**config.mk**
```make
export PLATFORM = ihp-sg13g2
export DESIGN_NAME = alu_wide_sequencer
export DESIGN_NICKNAME = d
export VERILOG_FILES = /design/src/rtl/alu_wide_sequencer.sv
export SDC_FILE = /design/constraint.sdc
export NUM_CORES = 1
export LEC_CHECK = 0
export BUFFER_PORTS_ARGS = -buffer_cell sg13g2_buf_4
export CORE_MARGIN = 20
export CORE_UTILIZATION = 32
export CTS_CLUSTER_DIAMETER = 50
export DETAILED_ROUTE_END_ITERATION = 12
export SLEW_MARGIN = 20
export SYNTH_ARGS = -nofsm -noshare
export SYNTH_HDL_FRONTEND = slang
export SYNTH_SLANG_ARGS = --single-unit
```
**constraint.sdc**
```tcl
create_clock -name Clock -period 2.3 [get_ports Clock]
set_input_delay 0.46 -clock Clock [delete_from_list [all_inputs] [get_ports Clock]]
set_output_delay 0.46 -clock Clock [all_outputs]
set_load 0.01 [all_outputs]
```
**src/rtl/alu_wide_sequencer.sv**
```systemverilog
// Valid/ready sequencer driving an external ALU: single 32-bit ops or chained ADD+ADC 64-bit adds.
// Wide mode (EXEC_HI pass and 64-bit Z correction) is compiled in when ALU_SEQ_WIDE_EN is defined.
module alu_wide_sequencer (
    input  logic        Clock,
    input  logic        Reset,
    input  logic        ReqValid,
    output logic        ReqReady,
    input  logic [4:0]  ReqFunSel,
    input  logic        ReqWide,
    input  logic [63:0] ReqA,
    input  logic [63:0] ReqB,
    output logic [31:0] AluA,
    output logic [31:0] AluB,
    output logic [4:0]  AluFunSel,
    output logic        AluWF,
    input  logic [31:0] AluOut,
    input  logic [3:0]  AluFlags,
    output logic        RspValid,
    input  logic        RspReady,
    output logic [63:0] RspResult,
    output logic [3:0]  RspFlags,
    output logic        RspError
);

`ifdef ALU_SEQ_WIDE_EN
    localparam int unsigned OpW    = 64;
    localparam logic [4:0]  FunAdd = 5'b10100;
    localparam logic [4:0]  FunAdc = 5'b10101;
`else
    localparam int unsigned OpW    = 32;
`endif

    typedef enum logic [2:0] {
        StIdle   = 3'd0,
        StExecLo = 3'd1,
`ifdef ALU_SEQ_WIDE_EN
        StExecHi = 3'd2,
`endif
        StCapt   = 3'd3,
        StResp   = 3'd4
    } state_e;

    state_e           state_q, state_d;
    logic [OpW-1:0]   a_q, a_d;
    logic [OpW-1:0]   b_q, b_d;
    logic [4:0]       fun_sel_q, fun_sel_d;
    logic             req_ready_q, req_ready_d;
    logic             rsp_valid_q, rsp_valid_d;
    logic [63:0]      rsp_result_q, rsp_result_d;
    logic [3:0]       rsp_flags_q, rsp_flags_d;
    logic             rsp_error_q, rsp_error_d;
    logic [31:0]      alu_a_q, alu_a_d;
    logic [31:0]      alu_b_q, alu_b_d;
    logic [4:0]       alu_fun_sel_q, alu_fun_sel_d;
    logic             alu_wf_q, alu_wf_d;
    logic             req_illegal;

`ifdef ALU_SEQ_WIDE_EN
    logic             wide_q, wide_d;

    assign req_illegal = ReqWide && (ReqFunSel != FunAdd) && (ReqFunSel != FunAdc);
`else
    logic             unused_hi;

    assign req_illegal = ReqWide;
    assign unused_hi   = ^{ReqA[63:32], ReqB[63:32]};
`endif

    always_comb begin
        state_d       = state_q;
        a_d           = a_q;
        b_d           = b_q;
        fun_sel_d     = fun_sel_q;
        rsp_result_d  = rsp_result_q;
        rsp_flags_d   = rsp_flags_q;
        rsp_error_d   = rsp_error_q;
`ifdef ALU_SEQ_WIDE_EN
        wide_d        = wide_q;
`endif

        unique case (state_q)
            StIdle: begin
                if (ReqValid) begin
                    a_d          = ReqA[OpW-1:0];
                    b_d          = ReqB[OpW-1:0];
                    fun_sel_d    = ReqFunSel;
`ifdef ALU_SEQ_WIDE_EN
                    wide_d       = ReqWide;
`endif
                    // Error responses report the flags as they stood when the request arrived.
                    rsp_result_d = '0;
                    rsp_flags_d  = AluFlags;
                    rsp_error_d  = req_illegal;
                    state_d      = req_illegal ? StResp : StExecLo;
                end
            end
            StExecLo: begin
                rsp_result_d[31:0] = AluOut;
`ifdef ALU_SEQ_WIDE_EN
                state_d = wide_q ? StExecHi : StCapt;
`else
                state_d = StCapt;
`endif
            end
`ifdef ALU_SEQ_WIDE_EN
            StExecHi: begin
                rsp_result_d[63:32] = AluOut;
                state_d             = StCapt;
            end
`endif
            StCapt: begin
                rsp_flags_d = AluFlags;
`ifdef ALU_SEQ_WIDE_EN
                // ALU Z only reflects the high word; a 64-bit zero also needs a zero low word.
                if (wide_q) begin
                    rsp_flags_d[3] = AluFlags[3] & (rsp_result_q[31:0] == 32'd0);
                end else begin
                    rsp_result_d[63:32] = '0;
                end
`else
                rsp_result_d[63:32] = '0;
`endif
                state_d = StResp;
            end
            StResp: begin
                if (RspReady) begin
                    state_d = StIdle;
                end
            end
            default: state_d = StIdle;
        endcase

        // Outputs are registered, so they are derived from the state being entered.
        req_ready_d   = (state_d == StIdle);
        rsp_valid_d   = (state_d == StResp);
        alu_a_d       = '0;
        alu_b_d       = '0;
        alu_fun_sel_d = '0;
        alu_wf_d      = 1'b0;
        case (state_d)
            StExecLo: begin
                alu_a_d       = a_d[31:0];
                alu_b_d       = b_d[31:0];
                alu_fun_sel_d = fun_sel_d;
                alu_wf_d      = 1'b1;
            end
`ifdef ALU_SEQ_WIDE_EN
            StExecHi: begin
                alu_a_d       = a_d[63:32];
                alu_b_d       = b_d[63:32];
                alu_fun_sel_d = FunAdc;
                alu_wf_d      = 1'b1;
            end
`endif
            default: ;
        endcase
    end

    always_ff @(posedge Clock) begin
        if (Reset) begin
            state_q       <= StIdle;
            a_q           <= '0;
            b_q           <= '0;
            fun_sel_q     <= '0;
            req_ready_q   <= 1'b1;
            rsp_valid_q   <= 1'b0;
            rsp_result_q  <= '0;
            rsp_flags_q   <= '0;
            rsp_error_q   <= 1'b0;
            alu_a_q       <= '0;
            alu_b_q       <= '0;
            alu_fun_sel_q <= '0;
            alu_wf_q      <= 1'b0;
`ifdef ALU_SEQ_WIDE_EN
            wide_q        <= 1'b0;
`endif
        end else begin
            state_q       <= state_d;
            a_q           <= a_d;
            b_q           <= b_d;
            fun_sel_q     <= fun_sel_d;
            req_ready_q   <= req_ready_d;
            rsp_valid_q   <= rsp_valid_d;
            rsp_result_q  <= rsp_result_d;
            rsp_flags_q   <= rsp_flags_d;
            rsp_error_q   <= rsp_error_d;
            alu_a_q       <= alu_a_d;
            alu_b_q       <= alu_b_d;
            alu_fun_sel_q <= alu_fun_sel_d;
            alu_wf_q      <= alu_wf_d;
`ifdef ALU_SEQ_WIDE_EN
            wide_q        <= wide_d;
`endif
        end
    end

    assign ReqReady  = req_ready_q;
    assign RspValid  = rsp_valid_q;
    assign RspResult = rsp_result_q;
    assign RspFlags  = rsp_flags_q;
    assign RspError  = rsp_error_q;
    assign AluA      = alu_a_q;
    assign AluB      = alu_b_q;
    assign AluFunSel = alu_fun_sel_q;
    assign AluWF     = alu_wf_q;

endmodule
```
* Word level (Yosys, flattened, before mapping)
Cells that the tools add are included.
** Operators by class
- Reductions and logical operators :: 8
- Muxes and demuxes :: 16
- Equality and inequality tests :: 6
- Bitwise gates (word level) :: 1
** Operators by type and width (count)
- two-way mux 32 bit :: 4
- case mux 32 bit (2 select lines) :: 2
- two-way mux 64 bit :: 1
- case mux 3 bit (4 select lines) :: 1
- two-way mux 5 bit :: 2
- two-way mux 3 bit :: 3
- case mux 4 bit (2 select lines) :: 1
- equality test 3 x 1 -> 1 bit, second input constant :: 2
- equality test 3 bit, second input constant :: 2
- logical NOT 3 bit :: 2
- AND reduction 2 bit :: 3
- two-way mux 4 bit :: 1
- nonzero test 2 bit :: 2
- equality test 3 x 2 -> 1 bit, second input constant :: 1
- != test 2 bit, second input constant :: 1
- OR reduction 2 bit :: 1
- two-way mux 1 bit :: 1
- NOT 1 bit :: 1
** Word-level totals
- Register bits after elaboration :: 213
- Input port bits :: 174
- Output and inout bits :: 141

* Depth between registers and ports, before layout
Gate-level depths: netlist of run 1.
- Depth after elaboration :: 6
- Mapped depth :: 7

* Worst setup path after synthesis of run 1
Ideal clock, no wire load.
- Path type :: input port to flip-flop
- From :: input port Reset
- To :: register rsp_result_q[29] (netlist: RspResult[29])
- Stages :: 6
- Path slack :: 1.175 ns
- Buffers on the path :: 3
- Data arrival time :: 0.998 ns
- Required time :: 2.174 ns
- Cell sequence :: buf_2 nor3_2 buf_2 buf_2 nand3_1 o21ai_1
** RTL lines
- start: declaration :: RTL line 5 : input logic Reset,
- end signal: assignment :: RTL line 184 : rsp_result_q <= rsp_result_d;
- end: declaration :: RTL line 49 : logic [63:0] rsp_result_q, rsp_result_d;

==> metrics, run 1 <==
Final Wtd Congestion=about 0.58; Clock Path Buffers=3; worst-margin pin slew=~0.35 ns; clock-pin slew on the worst setup and hold paths=0.03 ns; Chip Height=between 200 and 250 microns; Final period util=0.645; Worst path slowest cell=nor2_2; final setup fails=0; DRC marker count from the first detailed-route iteration=between 150 and 200; PostCTS Resize Cnt=0; placement row count=53; worst rel slew slack=0.862; HPWL Detailed=23.9 mm; largest net degree at the start of global routing=17; final net count=1331; Metal3 wire len=14.4 mm; post-synthesis sequential area ratio=0.658; WP buf/inv=3; total number of vias=between 5k and 6k; Hold Slack=0.245 ns; Yosys top cell area share=0.658; Metal4 WL=roughly 46 microns; library cells used by synthesis=22; Initial Util=0.327; clock latency on the worst-skew pair=around 0.37 ns; initial antenna violation count=0; Port Buf Inserts=~220; die area=59900 sq um; post-route Metal2 wirelength=~15 mm; Area Overhead vs Synth=44.7%; DRC=0; GRT Overall Usage=0.0664; core area=between 40000 and 50000 sq um; Util after Layout=0.474; cell taking the most area after synthesis=dfrbpq_1; WL final=29.9 mm; final hold viol count=0; RSZ-0062 raised after global routing=false; critical path startpoint category=register; share of cells above drive strength 1=0.236; pre-CTS WS=roughly 0.57 ns; pwr dens=~420 nW/um^2; clock skew=about 0.0062 ns; Antenna Nets Post-Route=0; Hold Path Class=input port to register; critical-path maximum fanout=8; Root Buffer=buf_8; ys flop type=dfrbpq_1; min Tclk post-route=approximately 1.5 ns; cells after synthesis=688; Die X=about 240 microns; leakage power=1470 nW; critical path, cell by cell=nor2_2 -> buf_4 -> buf_1 -> buf_1 -> nand3_1 -> a21oi_1; first-pass GRT wire length=between 40 and 50 mm; Fillers=roughly 2.4k; wire per inst=25.7 microns; setup ws final=approximately 0.82 ns; Avg Inst Size Synth=~19 sq um; diode count=0; CP Data Arrival Time=between 1.5 and 2 ns; Top Family by Delay on Critical Path=buffers and inverters; postcts setup bufs=0; max-fanout violation count=1; Inserted Clock Buffers=49; failing checks=fanout limit; status=complete, but fails checks; Final Total Pwr=between 0.008 and 0.009 W; max-slew violation count=0; yosys warns=1; Sw Share=0.170; IO Count=between 300 and 400; Clk pwr share=0.379; Tap Count=0; TNS Setup=0 ns; sw power=0.00139 W; grt ovf=0; Max Freq=roughly 670 MHz; drt first pass iters=4; Logic pwr share=0.073; CTS Hold Bufs=0; CP most frequent cell=buf_1; vias per std cell=4.96; sequential share of power=0.548; CTS tree=done; CP Class=register to register; Sink Count=180; H-tree depth=5; Worst path max stage delay=approximately 0.28 ns; Int Pwr=slightly below 0.007 W; worst ir drop on vdd=5500 uV; Seq cells post-synth=between 150 and 200; vias in the first global route=~6.3k; Critical Path RT=around 2.5 ns; max cap viols=0; leading post-synthesis cells by cell area=dfrbpq_1, a21oi_1, o21ai_1, nand3_1, buf_1; synthesized cell area=approximately 13000 sq um; endpoint class of the critical path=register
==> final timing paths <==
path                                    start             to  slack (ns)  cells after the start
worst min register to register  RspResult[15]  RspResult[15]        0.30                      2
worst max register to register       RspValid       AluA[11]        0.82                      6
worst min-delay path                    Reset   RspResult[4]        0.24                      2
worst max-delay path                 RspValid       AluA[11]        0.82                      6
==> layout make-up <==
type                    instances  area (sq um)  share of cell area
multi-input cells             381          3520               0.182
repair buffers                303          3800               0.196
tie cells                     212          1540              0.0793
clock buffers                  49          1500              0.0775
inverters                      30           163             0.00841
clock inverters                12          65.3             0.00337
flip-flops and latches        180          8820               0.454
==> cell usage after synthesis, types with 2 or more instances <==
| master | number |
|---|---|
| a21o_1 | 2 |
| nand2b_1 | 3 |
| buf_8 | 4 |
| nand3b_1 | 3 |
| o21ai_1 | 105 |
| buf_4 | 13 |
| or2_1 | 2 |
| buf_2 | 23 |
| inv_1 | 30 |
| mux2_1 | 4 |
| buf_1 | 55 |
| nand3_1 | 102 |
| a21oi_1 | 145 |
| dfrbpq_1 | 180 |
| nor2b_1 | 10 |
==> per-stage QoR <==
step,cell area (sq um),std cells
after global routing,19400,1167
after CTS,19400,1167
after global placement,17800,1106
final,19400,1167
after detailed placement,17800,1106
after floorplan,14900,898
==> registers in the layout (all words and copies together), names as in the netlist, 2 cells and up <==
signal,cells
RspFlags,4
AluA,32
AluB,32
b_q,32
a_q,32
AluFunSel,5
RspResult,32
fun_sel_q,5
state_q,2
==> cell usage in the layout, fill, tap and decap left out, types with 16 or more instances in the layout <==
master	instances
buf_4	219
dfrbpq_1	180
tiehi	180
a21oi_1	145
o21ai_1	105
nand3_1	102
buf_1	79
inv_1	42
buf_8	33
tielo	32
buf_16	16
==> metal layers <==
layer	share of wire	vias up	track usage
Metal1	-	3236	-
Metal4	0.0015	0	0
Metal2	0.52	2541	0.152
Metal5	0	-	0
Metal3	0.48	16	0.116
==> power by group through the flow <==
| stage | Combinational, W | Sequential (W) | Clock (W) |
|---|---|---|---|
| after CTS | 0.000595 | 0.00447 | 0.00314 |
| after global routing | 0.000668 | 0.00448 | 0.00328 |
| after floorplan | 0.000335 | 0.00451 | 0 |
| final | 0.000595 | 0.00447 | 0.00309 |
| after global placement | 0.000587 | 0.00451 | 0 |
| after detailed placement | 0.000592 | 0.00451 | 0 |
==> cells by family (layout without fill, tap and decap cells) <==
family,Yosys count,in the layout,share of synthesized area
AO/OA/AOI/OAI,252,252,0.171
buffers and inverters,125,394,0.0786
flip-flops,180,180,0.658
multiplexers,4,4,0.00541
other,2,212,0.00108
AND/OR/NAND/NOR,125,125,0.0863
No activity file was read; power rests on OpenSTA's default activity.
==> run 2: changes to the inputs <==
- ABC_AREA: default -> 1
- clock period: 2.3 -> 1.4 ns (I/O delays scaled with it)
==> run 2 against run 1 <==
  * The flow still finishes with violations (fanout limit)
  * Sequential share of layout area up 0.90 points
  * Cell count down 0.69%
  * Die area down 2.2%
  * Synthesized cell count down 1.7%
  * Final area down 1.9%
  * Global-route usage down 0.43 points
  * Setup slack worse by 0.59 ns
  * Largest power group unchanged
==> metrics, run 2 <==
Sw Share=0.169; DRC marker count from the first detailed-route iteration=roughly 170; total number of vias=5134; Synth top cells by count=dfrbpq_1, nor2_1, o21ai_1; core area=between 30000 and 40000 sq um; critical path, cell by cell=nor2_2 -> nand2_2 -> buf_4 -> buf_2 -> buf_1 -> nand2b_1 -> o21ai_1 -> nor2_1; final hold viol count=0; final instance area=approximately 19000 sq um; cells after synthesis=just under 700; sequential share of power=0.547; post-synthesis compound-gate area fraction=0.0716; placement row count=52; Logic pwr share=0.081; endpoint class of the critical path=register; worst rel slew slack=0.883; H-tree depth=5; worst-margin pin slew=~0.29 ns; diode count=0; RSZ-0062 raised after global routing=false; R2R Setup Slk=around 0.23 ns; Hold Slack=0.0809 ns; placed cell areas=~17000 sq um; CTS tree=done; Port Buf Inserts=between 200 and 250; yosys warns=1; Inserted Clock Buffers=just under 50; pwr dens=718 nW/um^2; final setup fails=0; GRT Overall Usage=0.0621; Area Overhead vs Synth=45.8%; clock-pin slew on the worst setup and hold paths=0.03 ns; Tap Count=0; Int Pwr=around 0.011 W; TNS Setup=0 ns; grt ovf=0; ys flop type=dfrbpq_1; Top Family by Delay on Critical Path=buffers and inverters; clock skew=roughly 0.0056 ns; Critical Path RT=approximately 1.7 ns; Initial Util=0.329; HPWL Detailed=21.8 mm; vias per std cell=roughly 4.4; Yosys top cell area share=0.676; HP Start=AluOut[14]; DRC=0; top-count cell post-synth=dfrbpq_1; initial antenna violation count=0; final net count=1323; CTS Hold Bufs=0; critical-path maximum fanout=8; largest family of logic cells by synthesized area=simple AND/OR/NAND/NOR gates; first-pass GRT wire length=around 41 mm; max-slew violation count=0; post-synthesis sequential area ratio=0.676; max cap viols=0; Clk pwr share=0.372; hold path depth=3; leakage power=approximately 1400 nW; vias in the first global route=around 5.6k; cell taking the most area after synthesis=dfrbpq_1; largest net degree at the start of global routing=17; CP Class=register to register; Chip Height=between 200 and 250 microns; Fillers=around 2.3k; leading post-synthesis cells by cell area=dfrbpq_1, nor2_1, o21ai_1, nand2b_1, buf_1; Sink Count=180; Avg Inst Size Synth=19.3 sq um; Simple-Gate Fraction of Synth Area=0.171; reg2reg path depth=8; max-fanout violation count=1; XOR/XNOR Fraction of Synth Area=0; synthesized cell area=around 13000 sq um; Final Wtd Congestion=0.609; clock latency on the worst-skew pair=between 0.3 and 0.4 ns; Seq cells post-synth=180; Die X=around 240 microns; Reg-to-Reg End=AluFunSel[1]; Worst path slowest cell=dfrbpq_1; r2r startpoint=RspValid; die area=roughly 60000 sq um; drt first pass iters=4; leading cell type in the layout, fill and taps excluded=buf_4; worst ir drop on vdd=10200 uV; Final period util=0.838; min Tclk post-route=roughly 1.2 ns; Hold Path Class=input port to register; library cells used by synthesis=21; postcts setup bufs=0; failing checks=fanout limit; WL final=about 27 mm; commonest non-fill, non-tap cells in the layout=buf_4, dfrbpq_1, tiehi; share of cells above drive strength 1=0.248; Antenna Nets Post-Route=0; WP buf/inv=3; Clock Path Buffers=3; Worst Hold Path EP=RspResult[14]; sw power=0.00232 W; PostCTS Resize Cnt=0; wire per inst=around 24 microns; CP Data Arrival Time=between 1 and 1.5 ns; Worst path max stage delay=approximately 0.22 ns; multiplexer share of the synthesized area=0; Root Buffer=buf_8; Max Freq=852 MHz; IO Count=315; critical path startpoint category=register; status=complete, but fails checks
run 2: cell types whose count changed after synthesis, moves of 9 or more:
cell      change
nor2_1      +152
a21oi_1     -144
nand3_1      -68
nand2b_1     +66
buf_2        -14
buf_1        -12
nand2_1      +11
nor2b_1       -9
run 2: cell families (layout without fill, tap and decap cells):
group	after synthesis	count (layout)
and+or+nand+nor	276	276
DFF	180	180
buffers and inverters	115	388
AOI/OAI and AO/OA	103	103
other	2	212
run 2: worst max path at each step:
stage,startpoint,to,slack (ns),cells past startpoint
after floorplan,ReqValid,a_q[12],0.44,8
after global placement,Reset,RspResult[6],0.03,5
after detailed placement,Reset,RspResult[4],0.05,5
after CTS,RspValid,AluFunSel[1],0.18,8
after global routing,RspValid,AluFunSel[1],0.06,8
final,RspValid,AluFunSel[1],0.23,8
run 2: tightest hold or removal path: cells and delay by family:
family | cells | cell delay, ns
buffers and inverters | 2 | 0.09
AO/OA/AOI/OAI | 1 | 0.05
run 2: through the flow:
| step | total power (W) | setup slack (ns) | util | cells |
|---|---|---|---|---|
| after floorplan | 0.00821 | 0.441 | - | 886 |
| after global placement | 0.00862 | 0.0257 | 0.441 | 1098 |
| after detailed placement | 0.00864 | 0.0541 | 0.441 | 1098 |
| after CTS | 0.0138 | 0.184 | 0.480 | 1159 |
| after global routing | 0.0142 | 0.0562 | 0.480 | 1159 |
| final | 0.0137 | 0.227 | 0.480 | 1159 |
run 2: power by group through the flow:
| stage | clock network [W] | logic (W) | registers [W] |
|---|---|---|---|
| 2_1_floorplan | 0 | 0.000664 | 0.00754 |
| 3_3_place_gp | 0 | 0.00110 | 0.00753 |
| 3_5_place_dp | 0 | 0.00111 | 0.00753 |
| 4_1_cts | 0.00518 | 0.00112 | 0.00747 |
| 5_1_grt | 0.00542 | 0.00125 | 0.00749 |
| 6_report | 0.00508 | 0.00111 | 0.00747 |
run 2: layer usage:
layer	wire length, microns	up-vias	GRT usage	share of wire
Metal3	13200	22	0.109	0.48
Metal1	-	2996	-	-
Metal2	14000	2116	0.142	0.51
Metal4	135	0	0	0.0049
Metal5	0	-	0	0
run 2: area by class of cell:
class	instances	area [sq um]	area share
inverter	38	207	0.0109
tie	212	1540	0.0808
multi-input combinational	379	3160	0.166
clock buffer	49	1500	0.0790
clock inverter	12	65.3	0.00343
timing repair buffer	289	3740	0.196
sequential	180	8820	0.463
==> run 3: changes to the inputs <==
- ABC_AREA: 1 -> 0
- clock period: 1.4 -> 1 ns (I/O delays scaled with it)
==> run 3 against run 2 <==
  * The flow finishes with violations (fanout limit, setup timing)
  * Global-route usage is 0.88 points higher
  * Non-clock buffer count is 139 higher
  * Clock skew hardly changed
  * Maximum frequency is 15% higher
  * Die area is 2.3% higher
  * Largest cell class unchanged
  * Largest power group unchanged
  * Highest routed layer unchanged
==> metrics, run 3 (synthesized netlist as in run 1, its figures left out) <==
Area Overhead vs Synth=69.4%; Critical Path RT=between 1 and 1.5 ns; share of cells above drive strength 1=0.333; Initial Util=0.327; final net count=between 1k and 1.5k; Fillers=between 2k and 2.5k; final hold viol count=0; pwr dens=862 nW/um^2; DRC=0; Final Total Pwr=around 0.020 W; CP Class=register to register; CP Data Arrival Time=approximately 1.3 ns; clock latency on the worst-skew pair=between 0.3 and 0.4 ns; GRT Overall Usage=0.0709; core area=roughly 41000 sq um; commonest non-fill, non-tap cells in the layout=buf_4, tiehi, dfrbpq_1; max-slew violation count=0; largest net degree at the start of global routing=17; pre-CTS WS=-0.191 ns; leading cell type in the layout, fill and taps excluded=buf_4; worst-margin pin slew=0.194 ns; Hold Path Class=input port to register; Port Buf Inserts=218; leakage power=1360 nW; Final period util=1.02; max cap viols=0; Clock Path Buffers=3; Antenna Nets Post-Route=0; grt ovf=0; Util after Layout=0.554; Sink Count=180; IO Count=~320; DRC marker count from the first detailed-route iteration=about 270; clock-pin slew on the worst setup and hold paths=about 0.030 ns; wire per inst=~26 microns; final setup fails=55; Inserted Clock Buffers=just under 50; Root Buffer=buf_8; failing checks=fanout limit, setup timing; worst ir drop on vdd=~16000 uV; min Tclk post-route=around 1.0 ns; die area=around 60000 sq um; Final Wtd Congestion=between 0.5 and 0.6; initial antenna violation count=0; vias in the first global route=between 6k and 7k; critical-path maximum fanout=8; total number of vias=about 6.4k; Chip Height=around 240 microns; WL final=roughly 33 mm; vias per std cell=a little under 5; clock skew=~0.0054 ns; setup ws final=-0.0210 ns; HPWL Detailed=about 25 mm; H-tree depth=5; CTS tree=done; max-fanout violation count=1; critical path startpoint category=register; endpoint class of the critical path=register; Placed Cells=~1.1k; Tap Count=0; Max Freq=979 MHz; Die X=around 240 microns; diode count=0; RSZ-0062 raised after global routing=true; placement row count=53; drt first pass iters=4; worst rel slew slack=0.923; status=complete, but fails checks; first-pass GRT wire length=about 48 mm; non-filler cells, final=1292
==> run 3: layout make-up <==
type | count | area, sq um | area share
flip-flops and latches | 180 | 8820 | 0.388
multi-input cells | 381 | 3880 | 0.171
inverters | 30 | 169 | 0.00743
repair buffers | 428 | 6740 | 0.297
clock buffers | 49 | 1500 | 0.0662
tie cells | 212 | 1540 | 0.0677
clock inverters | 12 | 65.3 | 0.00288
==> run 3: repair_timing <==
action / 4_1_cts / 5_1_grt
hold buffers: 59 / 4
resized for setup: 26 / 137
pin swaps: 15 / 123
endpoints found under the setup margin: 102 / 158
setup buffers: 9 / 18
endpoints found under the hold margin: 64 / 4
==> run 3: metal layers <==
layer,vias to the layer above,track usage,wire [microns]
Metal1,3486,-,-
Metal2,2843,0.166,17700
Metal3,55,0.121,15200
Metal4,0,0.00110,270
Metal5,-,0,0
==> run 3: worst max-delay path, cell delays in order (launching register included) <==
cell and delay (ns):
dfrbpq_2 0.19, buf_2 0.08, nor3_2 0.11, buf_1 0.10
buf_2 0.08, buf_8 0.09, buf_16 0.08, nand3_1 0.08
o21ai_1 0.07
==> run 3: worst paths after layout <==
path	startpoint	to	slack, ns	cells past startpoint
setup / recovery	RspValid	RspResult[11]	-0.02	8
hold / removal	AluOut[4]	RspResult[4]	0.02	3
setup reg to reg	RspValid	RspResult[11]	-0.02	8
hold reg to reg	RspResult[24]	RspResult[24]	0.30	2
==> run 3: through the flow <==
step | hold slack [ns] | area [sq um] | setup TNS, ns
after global routing | -0.000472 | 22700 | -7.16
after floorplan | 0.288 | 14900 | 0
after CTS | 0.000727 | 21400 | -0.0642
final | 0.0163 | 22700 | -0.406
after detailed placement | 0.293 | 18700 | -10.96
after global placement | 0.291 | 18600 | -7.12
==> run 3: power by group <==
part,switching (W),internal [W]
Sequential,0.0000810,0.0102
Clock,0.00230,0.00478
Combinational,0.000994,0.00121
Total,0.00338,0.0162
